`config.mk`:
```
export PLATFORM = asap7
export DESIGN_NAME = wb_port_arb_ysyx23060136
export DESIGN_NICKNAME = d
export VERILOG_FILES = /design/src/rtl/wb_port_arb_ysyx23060136_pkg.sv /design/src/rtl/wb_port_arb_ysyx23060136.sv
export SDC_FILE = /design/constraint.sdc
export NUM_CORES = 1
export LEC_CHECK = 0
export ABC_AREA = 1
export BUFFER_PORTS_ARGS = -buffer_cell BUFx2_ASAP7_75t_R
export CORE_AREA = 2 2 12.6 12.8
export CORNER = BC
export CTS_BUF_LIST = BUFx16f_ASAP7_75t_R
export DETAILED_ROUTE_END_ITERATION = 8
export DIE_AREA = 0 0 14.6 14.8
export PLACE_DENSITY = 0.78
export SKIP_CTS_REPAIR_TIMING = 1
export SLEW_MARGIN = 30
export SYNTH_ARGS = -nofsm -noshare
export SYNTH_HDL_FRONTEND = slang
export SYNTH_SLANG_ARGS = --single-unit
```
`constraint.sdc`:
```
# times in ps, capacitances in fF
create_clock -name clk -period 230 [get_ports clk]
set_input_delay 46 -clock clk [delete_from_list [all_inputs] [get_ports clk]]
set_output_delay 46 -clock clk [all_outputs]
set_load 5 [all_outputs]
```
`src/rtl/wb_port_arb_ysyx23060136_pkg.sv`:
```
// Shared definitions for the GPR write-port arbiter: register index width and arbiter states.
package DEFINES_ysyx23060136;
   localparam int GPR_IDX_W = 5;

   typedef enum logic [1:0] {
      EMPTY  = 2'd0,
      HELD   = 2'd1,
      DRAIN  = 2'd2,
      HALTED = 2'd3
   } arb_state_t;
endpackage

```
`src/rtl/wb_port_arb_ysyx23060136.sv`:
```
// Shares the GPR write port between WB (zero latency) and a one-entry MDU result buffer.
// MDU writes land 1..STARVE_LIMIT+1 cycles after acceptance; WB is stalled one cycle when the buffer starves.
module wb_port_arb_ysyx23060136
   import DEFINES_ysyx23060136::*;
#(
   parameter int STARVE_LIMIT = 4,
   parameter int CNT_W        = $clog2(STARVE_LIMIT + 1)
) (
   input  logic                 clk,
   input  logic                 rst,
   input  logic                 pipe_i_valid,
   input  logic                 pipe_i_write_gpr,
   input  logic [GPR_IDX_W-1:0] pipe_i_rd,
   input  logic [31:0]          pipe_i_data,
   input  logic                 pipe_i_system_halt,
   output logic                 pipe_o_stall,
   input  logic                 mdu_i_valid,
   input  logic [GPR_IDX_W-1:0] mdu_i_rd,
   input  logic [31:0]          mdu_i_data,
   output logic                 mdu_o_ready,
   output logic                 rf_o_wen,
   output logic [GPR_IDX_W-1:0] rf_o_rd,
   output logic [31:0]          rf_o_busW,
   output logic                 arb_o_pending,
   output logic [GPR_IDX_W-1:0] arb_o_pending_rd,
   output logic                 arb_o_halt
);

   arb_state_t           state;
   logic [CNT_W-1:0]     cnt;
   logic [GPR_IDX_W-1:0] buf_rd;
   logic [31:0]          buf_data;

   logic                 pipe_want, force_buf, pipe_wr, buf_wr, waw_drop;
   logic                 stall, ready, wen, mdu_keep, halt_go, buf_vld, nxt_vld;
   logic [GPR_IDX_W-1:0] wrd;
   logic [31:0]          wdata;

   assign buf_vld = (state == HELD) || (state == DRAIN);

   always_comb begin
      pipe_want = pipe_i_valid && pipe_i_write_gpr && (pipe_i_rd != '0);
      force_buf = 1'b0;
      pipe_wr   = 1'b0;
      buf_wr    = 1'b0;
      waw_drop  = 1'b0;
      stall     = 1'b0;
      ready     = 1'b0;
      wen       = 1'b0;
      wrd       = '0;
      wdata     = '0;
      case (state)
         EMPTY, HELD: begin
            force_buf = (state == HELD) && (cnt == CNT_W'(STARVE_LIMIT)) && pipe_want;
            if (force_buf) begin
               stall  = 1'b1;
               wen    = 1'b1;
               wrd    = buf_rd;
               wdata  = buf_data;
               buf_wr = 1'b1;
            end else if (pipe_want) begin
               pipe_wr = 1'b1;
               wen     = 1'b1;
               wrd     = pipe_i_rd;
               wdata   = pipe_i_data;
               // the committing instruction is younger, so its write supersedes the buffered one
               waw_drop = (state == HELD) && (pipe_i_rd == buf_rd);
            end else if (state == HELD) begin
               wen    = 1'b1;
               wrd    = buf_rd;
               wdata  = buf_data;
               buf_wr = 1'b1;
            end
            ready = (state == EMPTY) || buf_wr || waw_drop;
         end
         DRAIN: begin
            stall  = 1'b1;
            wen    = 1'b1;
            wrd    = buf_rd;
            wdata  = buf_data;
            buf_wr = 1'b1;
         end
         default: stall = 1'b1;
      endcase
      mdu_keep = mdu_i_valid && ready && (mdu_i_rd != '0) &&
                 !(pipe_wr && (pipe_i_rd == mdu_i_rd));
      halt_go  = pipe_i_valid && pipe_i_system_halt && !stall;
      nxt_vld  = mdu_keep || (buf_vld && !buf_wr && !waw_drop);
   end

   always_ff @(posedge clk) begin
      if (rst) begin
         state    <= EMPTY;
         cnt      <= '0;
         buf_rd   <= '0;
         buf_data <= '0;
      end else begin
         if (mdu_keep) begin
            buf_rd   <= mdu_i_rd;
            buf_data <= mdu_i_data;
         end
         case (state)
            EMPTY, HELD: begin
               if (halt_go) state <= nxt_vld ? DRAIN : HALTED;
               else         state <= nxt_vld ? HELD  : EMPTY;
            end
            default: state <= HALTED;
         endcase
         if (!nxt_vld || buf_wr || waw_drop)
            cnt <= '0;
         else if ((state == HELD) && (cnt != CNT_W'(STARVE_LIMIT)))
            cnt <= cnt + CNT_W'(1);
      end
   end

   // outputs show reset values while rst is held, whatever the registered state
   assign pipe_o_stall     = !rst && stall;
   assign mdu_o_ready      = rst || ready;
   assign rf_o_wen         = !rst && wen;
   assign rf_o_rd          = rst ? '0 : wrd;
   assign rf_o_busW        = rst ? '0 : wdata;
   assign arb_o_pending    = !rst && buf_vld;
   assign arb_o_pending_rd = arb_o_pending ? buf_rd : '0;
   assign arb_o_halt       = !rst && (state == HALTED);

endmodule

```
* After elaboration in Yosys (flattened, before gate mapping)
Index checks and enable logic that the tools add are counted.
** Cells by class
- Add/sub/neg operators :: 1
- Multiplexer cells :: 33
- Reduce and logical (&&, ||, !) cells :: 36
- Shift operators :: 0
- Multiply operators :: 0
- Bitwise logic cells :: 0
- Order comparisons :: 0
- Div/mod/pow operators :: 0
- Equality and inequality tests :: 7
** Operators with widths (count)
- $mux 32 :: 4
- $pmux 32 s2 :: 1
- $mux 5 :: 5
- $logic_and 1x1->1 :: 18
- $mux 1 :: 18
- $eq 5x5->1 :: 2
- $pmux 5 s2 :: 1
- $reduce_bool 5->1 :: 2
- $logic_or 1x1->1 :: 7
- $logic_not 1->1 :: 6
- $eq 2x2->1 const B :: 2
- $mux 2 :: 2
- $pmux 1 s2 :: 2
- $reduce_or 2->1 :: 2
- $add 3x1->3 const B :: 1
- $eq 3x3->1 const B :: 1
- $ne 3x3->1 const B :: 1
- $eq 2x1->1 const B :: 1
- $logic_not 2->1 :: 1
** Storage, ports and cells
- Memories kept :: 0
- Bits in latches :: 0
- Memory bits (writable) :: 0
- Input bits :: 80
- Register bits after elaboration :: 42
- Word-level logic and storage cells :: 81
- Bits in read-only memories :: 0

* Logic depth before layout (Yosys ltp)
Gate-level depths: netlist of the first run.
- Depth after elaboration :: 16
- Depth in mapped cells :: 11
- Depth with buffers taken out :: 10

* Worst setup path before layout of the first run
No wires, ideal clock.
- Path type :: in2out
- Start point :: input port pipe_i_rd[1]
- End point :: output port rf_o_busW[11]
- Arrival time :: 187.3 ps
- Slack :: -3.3 ps
- Buffers on the path :: 3
- Stages :: 10
- Path through :: BUFx6f NOR2x2 NAND2x1 OAI21x1 NOR2x2 NOR2x1 BUFx3 BUFx3 AO21x1 AND2x2
** Between the ends
- Longest elaborated chain between the ends :: 6
- Elaborated cells on any way between the ends :: 7
- Classes of those cells :: 4 x mux; 3 x reduce/logical
** RTL lines
- from (decl) :: line wb_port_arb_ysyx23060136.sv:13 : input logic [GPR_IDX_W-1:0] pipe_i_rd,
- $reduce_bool 5->1 * :: line wb_port_arb_ysyx23060136.sv:42 : pipe_want = pipe_i_valid && pipe_i_write_gpr && (pipe_i_rd != '0);
- $logic_and 1x1->1 * :: line wb_port_arb_ysyx23060136.sv:42
- $mux 32 or $logic_and 1x1->1 (tied branches) :: line wb_port_arb_ysyx23060136.sv:61, wb_port_arb_ysyx23060136.sv:54
- $mux 32 * :: line wb_port_arb_ysyx23060136.sv:55 : if (force_buf) begin
- $pmux 32 s2 * :: line wb_port_arb_ysyx23060136.sv:52 : case (state)
- $mux 32 * :: line wb_port_arb_ysyx23060136.sv:121 : assign rf_o_busW = rst ? '0 : wdata;
- to (decl) :: line wb_port_arb_ysyx23060136.sv:23 : output logic [31:0] rf_o_busW,
Every way passes the cells marked *; elsewhere a longest branch is shown, timed or not.

* Worst setup path after layout of the first run
- Start point :: register cnt[0]
- End point :: output port rf_o_rd[0]
** Between the ends
- Longest elaborated chain between the ends :: 6
** RTL lines
- from (decl) :: line wb_port_arb_ysyx23060136.sv:30 : logic [CNT_W-1:0] cnt;
- from (signal assigned) :: line wb_port_arb_ysyx23060136.sv:112 : cnt <= cnt + CNT_W'(1);
- $eq 3x3->1 :: line wb_port_arb_ysyx23060136.sv:54 : force_buf = (state == HELD) && (cnt == CNT_W'(STARVE_LIMIT)) && pipe_want;
- $logic_and 1x1->1 (2 in series) :: line wb_port_arb_ysyx23060136.sv:54
- $mux 5 :: line wb_port_arb_ysyx23060136.sv:55
- $pmux 5 s2 :: line wb_port_arb_ysyx23060136.sv:52
- $mux 5 :: line wb_port_arb_ysyx23060136.sv:120 : assign rf_o_rd = rst ? '0 : wrd;
- to (decl) :: line wb_port_arb_ysyx23060136.sv:22 : output logic [GPR_IDX_W-1:0] rf_o_rd,
No other way between the ends.

==> out/qor.txt, run 1 <==
========================================================================================
Status .................................................................... finished with violations
Failing checks ............................................................ negative setup slack
Slowest stage cell, crit path ............................................. DFFHQNx1_ASAP7_75t_R
Global-route wire length before repair ....................................      1840 µm
Drt drc ...................................................................            0
Cells on Worst Hold Path ..................................................            3
Die ar. ...................................................................      216 µm²
Part of the Yosys area used for sequential elements .......................        23.4%
Routability congestion estimate from global placement .....................        0.528
Final standard cell area without fillers ..................................     69.8 µm²
Avg Inst Size Synth .......................................................    0.124 µm²
Via count of the first global-routing pass ................................         3699
Arrival time at the worst endpoint ........................................       221 ps
Setup repair after global routing missed its margin .......................         true
Wire length after detailed routing ........................................      1250 µm
Netlist Area Pre-Place ....................................................     52.3 µm²
Crit-path leading delay family ............................................ simple AND/OR/NAND/NOR gates
Initial core utilization ..................................................        47.2%
Number of stages on the worst setup path ..................................           10
End-of-flow core utilization ..............................................        63.0%
Worst path bufs/invs ......................................................            3
Clock sink count ..........................................................           42
Port Buf Inserts ..........................................................          126
Warning count from the yosys run ..........................................            1
Overall routing resource usage ............................................        6.54%
Number of buffers added by the clock tree synthesis step ..................            5
Flop-to-flop setup slack ..................................................         5 ps
Startpoint Class ..........................................................     register
Seq cells post-synth ......................................................           42
Final worst setup slack ...................................................     -37.4 ps
Maximum number of buffers from clock root to sink .........................            2
Setup_tns .................................................................     -1211 ps
Req. time, crit path ......................................................       184 ps
Count of final setup violators ............................................           45
Post-detailed-placement cell area .........................................     64.0 µm²
Clock tree from TritonCTS .................................................         done
# H-tree levels ...........................................................            2
Layout cell share with drive strength beyond 1 ............................        58.3%
Instance count of the mapped netlist ......................................          423
Overall overflow remaining after global route .............................            0
Pwr/cell area ............................................................. 15700 nW/µm²
Worst r2r dst ............................................................. buf_data[21]$_SDFFE_PP0P_
Half-perimeter wire length of the detailed placement result ...............      1020 µm
Number of cells in the finished layout apart from fillers .................          653
DR vias ...................................................................         3914
Worst clock skew ..........................................................      2.38 ps
Transition time at the pin with the least slew margin .....................      46.7 ps
Die height ................................................................      14.8 µm
Final routed wire length divided by cell count ............................      1.92 µm
Worst setup endpoint ......................................................   rf_o_rd[0]
Critical path's largest stage delay .......................................        40 ps
I/O pin count .............................................................          127
Post-route antenna net violation count ....................................            0
Shortest clock period the worst path allows after layout ..................       267 ps
Number of cells after detailed placement ..................................          634
Worst setup path category ................................................. register to output pin
Distinct cells, synth .....................................................           25
Hold violation total from the final report ................................            0
Remaining max-slew budget at the tightest pin .............................        85.4%
CTS clk-pin slew, worst paths .............................................        10 ps
Count of standard-cell rows ...............................................           39
Critical path fanouts, max ................................................           14
Final nets ................................................................          654
Worst slack at placement ..................................................     -18.1 ps
Filler Cell Count .........................................................          573
First DRT Iteration DRCs ..................................................          125
CP cell instances ......................................................... INVx2, NOR2x1, NAND2x1, NAND2x1, NOR2x2, NOR2x2, BUFx6f, AND2x2, OA21x2, BUFx3
Number of max-slew violations in the final report .........................            0
Pre-antenna DRT Iters .....................................................            3
Total of max-cap violations ...............................................            0
Layout Area Growth over Synthesis .........................................        33.4%
Static leakage ............................................................    0.0527 µW
Maximum number of pins on one net before global-route repair ..............           25
Portion of the clock cycle consumed by the worst path in the final layout .         116%
Source-to-sink clock delay at the later pin of the worst-skew pair ........        32 ps
Post-synthesis net count ..................................................          503
Number of cell instances on the worst register-to-register path ...........           12
Number of antenna cells inserted ..........................................            0
Peak Freq .................................................................     3.74 GHz
Start point of the critical path .......................................... cnt[0]$_SDFFE_PP0P_
DR vias/cell ..............................................................         5.99
Critical path capture point type ..........................................   output pin
Floorplan die width .......................................................      14.6 µm
Maximum ir drop on the vdd rail ...........................................    0.00825 V
Path class of the lowest-slack min-delay path ............................. primary input to register
CORE AREA .................................................................      111 µm²
Startpoint of the worst register-to-register path ......................... cnt[0]$_SDFFE_PP0P_
Root Buffer ............................................................... BUFx16f_ASAP7_75t_R
========================================================================================
[final cells by class]
cell class,instances,area [µm²],share of cell area [%]
multi-input cells,305,34.4,49.2
inverters,45,2.03,2.90
clock buffers,5,1.60,2.30
well taps,78,2.27,3.26
clock inverters,3,0.160,0.230
flip-flops and latches,42,12.2,17.5
repair buffers,175,17.2,24.6
[cells in the mapped netlist]
cell type | number | area, µm²
BUFx12f_ASAP7_75t_R | 7 | 1.84
NOR3x1_ASAP7_75t_R | 6 | 0.962
NAND3x1_ASAP7_75t_R | 1 | 0.160
NOR2x2_ASAP7_75t_R | 38 | 5.54
NAND2x2_ASAP7_75t_R | 2 | 0.292
XNOR2x1_ASAP7_75t_R | 1 | 0.175
INVx1_ASAP7_75t_R | 43 | 1.88
BUFx6f_ASAP7_75t_R | 3 | 0.437
NOR2x1_ASAP7_75t_R | 17 | 1.49
OA21x2_ASAP7_75t_R | 5 | 0.510
BUFx2_ASAP7_75t_R | 17 | 1.24
AND2x4_ASAP7_75t_R | 30 | 4.37
AO21x1_ASAP7_75t_R | 35 | 3.06
BUFx3_ASAP7_75t_R | 4 | 0.350
NAND2x1_ASAP7_75t_R | 13 | 1.14
AOI21x1_ASAP7_75t_R | 6 | 0.700
INVx2_ASAP7_75t_R | 2 | 0.117
AND3x1_ASAP7_75t_R | 38 | 3.32
AO21x2_ASAP7_75t_R | 1 | 0.102
AND2x2_ASAP7_75t_R | 53 | 4.64
OAI21x1_ASAP7_75t_R | 42 | 4.90
XNOR2x2_ASAP7_75t_R | 9 | 1.44
DFFHQNx1_ASAP7_75t_R | 42 | 12.2
NAND3x2_ASAP7_75t_R | 1 | 0.292
XOR2x2_ASAP7_75t_R | 7 | 1.12
[where the power goes]
part           switching (µW)  total [µW]  leakage [µW]  internal (µW)
Combinational             219         452        0.0442            233
Clock                     112         314       0.00171            201
Sequential               19.5         329       0.00677            309
Total                     351        1090        0.0527            744
[cell usage in the layout (no fill, tap or decap), drive strengths merged]
| cell type | count |
|---|---|
| NAND3 | 2 |
| OA21 | 5 |
| XOR2 | 7 |
| AOI21 | 6 |
| NAND2 | 15 |
| NOR3 | 6 |
| XNOR2 | 10 |
| INV | 48 |
| AND2 | 83 |
| AO21 | 36 |
| OAI21 | 42 |
| AND3 | 38 |
| NOR2 | 55 |
| BUF | 180 |
| DFFHQN | 42 |
[registers in the layout (all words and copies together), names as in the netlist]
| name | flops |
|---|---|
| buf_rd | 5 |
| state | 2 |
| cnt | 3 |
| buf_data | 32 |
[metal layers]
| metal | share of wire, % | wire length [µm] | GRT usage [%] |
|---|---|---|---|
| M7 | 0 | 0 | 0 |
| M6 | 0 | 0 | 0 |
| M5 | 6.2 | 77 | 2.27 |
| M4 | 10 | 130 | 3.11 |
| M3 | 46 | 572 | 12.5 |
| M2 | 38 | 470 | 14.0 |
[worst min path at each step]
stage / start / end / slack, ps
2_1_floorplan: buf_data[0]$_SDFFE_PP0P_ / buf_data[0]$_SDFFE_PP0P_ / 47
3_3_place_gp: buf_data[15]$_SDFFE_PP0P_ / buf_data[15]$_SDFFE_PP0P_ / 48
3_5_place_dp: buf_data[8]$_SDFFE_PP0P_ / buf_data[8]$_SDFFE_PP0P_ / 48
4_1_cts: mdu_i_data[3] / buf_data[3]$_SDFFE_PP0P_ / 27
5_1_grt: mdu_i_data[9] / buf_data[9]$_SDFFE_PP0P_ / 28
6_report: mdu_i_data[3] / buf_data[3]$_SDFFE_PP0P_ / 28
[cells by family after synthesis]
logic type / share of synthesized area [%]
compound gates: 17.7
xor+xnor: 5.24
buf+inv: 11.2
flops: 23.4
simple gates: 42.4
[per-stage QoR]
stage | total power [µW] | hold slack, ps
CTS | 1070 | 27.3
finish | 1090 | 28.1
global route | 1120 | 27.7
global placement | 747 | 47.9
floorplan | 682 | 46.8
detailed placement | 753 | 47.9
[worst reg2reg max path, stage delays in order, from the launching register on]
cell and delay (ps):
DFFHQNx1_ASAP7_75t_R 41, INVx2_ASAP7_75t_R 9, NOR2x1_ASAP7_75t_R 10, NAND2x1_ASAP7_75t_R 10
NAND2x1_ASAP7_75t_R 16, NOR2x2_ASAP7_75t_R 15, BUFx6f_ASAP7_75t_R 16, BUFx3_ASAP7_75t_R 13
AOI21x1_ASAP7_75t_R 11, NAND2x2_ASAP7_75t_R 15, BUFx10_ASAP7_75t_R 28, AND2x4_ASAP7_75t_R 25
NOR2x2_ASAP7_75t_R 7
Note: power is estimated with default switching activity, not from simulation.
==> inputs of run 2 (changes only) <==
CORE_AREA = 2 2 13.2 12.3   (was 2 2 12.6 12.8)
DIE_AREA = 0 0 15.2 14.3   (was 0 0 14.6 14.8)
PLACE_DENSITY = 0.77   (was 0.78)
==> run 2 against run 1 <==
  * The run still ends with negative setup slack unresolved
  * Clock-buffer cell count stayed put
  * Sequential power about the same
  * Via count down 1.3%
  * Global-route usage grew 0.22 points
  * Critical path depth shrank 1
  * Combinational power fell by 1%
==> out/qor.txt, run 2 (same netlist as run 1, synthesis figures left out) <==
========================================================================================
Status .................................................................... finished with violations   unchanged
Failing checks ............................................................ negative setup slack   unchanged
M4 Routed Length ..........................................................       136 µm   was 130 µm
Post-route antenna net violation count ....................................            0   unchanged
Static leakage ............................................................    0.0515 µW   was 0.0527 µW
Area of the multi-input gates .............................................     34.6 µm²   was 34.4 µm²
Pre-antenna DRT Iters .....................................................            4   was 3
Half-perimeter wire length of the detailed placement result ...............      1010 µm   was 1020 µm
CTS clk-pin slew, worst paths .............................................         9 ps   was 10 ps
Drt drc ...................................................................            0   unchanged
Number of max-slew violations in the final report .........................            0   unchanged
Switching fraction of total power .........................................        32.0%   about the same
Final routed wire length divided by cell count ............................      1.94 µm   was 1.92 µm
Number of antenna cells inserted ..........................................            0   unchanged
Initial core utilization ..................................................        47.1%   was 47.2%
# H-tree levels ...........................................................            2   unchanged
Maximum number of pins on one net before global-route repair ..............           30   was 25
Maximum number of buffers from clock root to sink .........................            2   unchanged
Net switching power figure ................................................       347 µW   was 351 µW
Count of final setup violators ............................................           39   was 45
Final nets ................................................................          652   was 654
Setup_tns .................................................................     -1209 ps   was -1211 ps
Overall overflow remaining after global route .............................            0   unchanged
Clock sink count ..........................................................           42   unchanged
Overall power consumption .................................................      1080 µW   was 1090 µW
Transition time at the pin with the least slew margin .....................      52.1 ps   was 46.7 ps
Startpoint Class ..........................................................     register   unchanged
I/O pin count .............................................................          127   unchanged
Clock tree from TritonCTS .................................................         done   unchanged
Worst clock skew ..........................................................      2.06 ps   was 2.38 ps
Die ar. ...................................................................      217 µm²   was 216 µm²
Combinational share of power ..............................................        41.2%   was 41.3%
Portion of the clock cycle consumed by the worst path in the final layout .         116%   about the same
Commonest non-fill, non-tap cell in the layout ............................ BUFx2_ASAP7_75t_R   unchanged
DR vias/cell ..............................................................         5.99   about the same
Total of max-cap violations ...............................................            0   unchanged
Number of buffers added by the clock tree synthesis step ..................            5   unchanged
Floorplan die width .......................................................      15.2 µm   was 14.6 µm
Setup repair after global routing missed its margin .......................         true   unchanged
Final standard cell area without fillers ..................................     68.9 µm²   was 69.8 µm²
Count of standard-cell rows ...............................................           37   was 39
Filler Cell Count .........................................................          588   was 573
Largest registers ......................................................... buf_data (32), buf_rd (5), cnt (3)   unchanged
Worst setup path category ................................................. register to output pin   unchanged
Peak Freq .................................................................     3.76 GHz   was 3.74 GHz
Root Buffer ............................................................... BUFx16f_ASAP7_75t_R   unchanged
Critical path capture point type ..........................................   output pin   unchanged
Pwr/cell area ............................................................. 15700 nW/µm²   about the same
Layout cell share with drive strength beyond 1 ............................        58.3%   about the same
Routability congestion estimate from global placement .....................        0.535   was 0.528
First DRT Iteration DRCs ..................................................          116   was 125
Die height ................................................................      14.3 µm   was 14.8 µm
Internal power contribution ...............................................       737 µW   was 744 µW
Path class of the lowest-slack min-delay path ............................. primary input to register   unchanged
Sequential Power Share ....................................................        30.3%   was 30.0%
Register name with the most flops .........................................     buf_data   unchanged
Overall routing resource usage ............................................        6.76%   was 6.54%
Layout Area Growth over Synthesis .........................................        31.7%   was 33.4%
Flip-flop count of the largest register after layout ......................           32   unchanged
Shortest clock period the worst path allows after layout ..................       266 ps   was 267 ps
DR vias ...................................................................         3863   was 3914
Port Buf Inserts ..........................................................          126   unchanged
Hold violation total from the final report ................................            0   unchanged
Worst slack at placement ..................................................     -15.1 ps   was -18.1 ps
CORE AREA .................................................................      111 µm²   about the same
Arrival time at the worst endpoint ........................................       220 ps   was 221 ps
Storage cell area .........................................................     12.2 µm²   unchanged
M3 Wirelength .............................................................       563 µm   was 572 µm
Post-detailed-placement cell area .........................................     64.0 µm²   unchanged
Req. time, crit path ......................................................       184 ps   about the same
Source-to-sink clock delay at the later pin of the worst-skew pair ........        32 ps   about the same
Critical path fanouts, max ................................................           12   was 14
Global-route wire length before repair ....................................      1890 µm   was 1840 µm
Maximum ir drop on the vdd rail ...........................................    0.00869 V   was 0.00825 V
Wire length after detailed routing ........................................      1250 µm   about the same
Most frequent cells in the layout ......................................... BUFx2_ASAP7_75t_R (95), AND2x2_ASAP7_75t_R (51)   was BUFx2_ASAP7_75t_R (87), AND2x2_ASAP7_75t_R (53), BUFx6f_ASAP7_75t_R (46)
Via count of the first global-routing pass ................................         3735   was 3699
Final worst setup slack ...................................................     -36.0 ps   was -37.4 ps
Remaining max-slew budget at the tightest pin .............................        83.7%   was 85.4%
Share of power burned in the clock network ................................        28.5%   was 28.6%
M2 Routed Length ..........................................................       469 µm   was 470 µm
========================================================================================
-- run 2: final timing paths --
check                                  from  slack (ps)                   endpoint  depth (start not counted)
setup / recovery        cnt[0]$_SDFFE_PP0P_         -36              rf_o_busW[21]                          9
hold / removal               mdu_i_data[25]          29  buf_data[25]$_SDFFE_PP0P_                          3
setup reg to reg        cnt[0]$_SDFFE_PP0P_          15  buf_data[19]$_SDFFE_PP0P_                         11
hold reg to reg   buf_data[21]$_SDFFE_PP0P_          48  buf_data[21]$_SDFFE_PP0P_                          2
-- run 2: critical path: stages, from the launching register on --
cell and delay, ps:
DFFHQNx1_ASAP7_75t_R 41, BUFx3_ASAP7_75t_R 19, NAND2x2_ASAP7_75t_R 9, NOR2x1_ASAP7_75t_R 9, AOI21x1_ASAP7_75t_R 21, BUFx6f_ASAP7_75t_R 21, AND3x1_ASAP7_75t_R 20, AO21x1_ASAP7_75t_R 12
AND2x2_ASAP7_75t_R 14, BUFx3_ASAP7_75t_R 16
-- run 2: cell type report --
type,count,share of cell area (%)
multi-input cells,305,50.2
clock buffers,5,2.33
flip-flops and latches,42,17.8
inverters,45,2.92
clock inverters,1,0.0847
repair buffers,173,23.6
well taps,74,3.13
-- run 2: power by group through the flow --
stage	Clock (µW)	Combinational (µW)	Sequential, µW
after floorplan	0	350	332
after global placement	0	412	334
after detailed placement	0	417	335
after CTS	312	418	329
after global routing	322	464	330
final	308	447	329
-- run 2: through the flow --
stage	util [%]	hold slack [ps]	cells
final	62.0	28.7	645
after detailed placement	57.6	47.9	632
after global placement	57.6	47.9	632
after global routing	62.0	27.6	645
after CTS	59.1	26.7	638
after floorplan	-	46.8	423
-- run 2: routing by layer --
metal / GRT usage (%) / part of all wire [%]
M7: 0 / 0
M4: 3.63 / 11
M2: 14.2 / 38
M3: 12.4 / 45
M5: 2.99 / 6.5
M6: 0 / 0
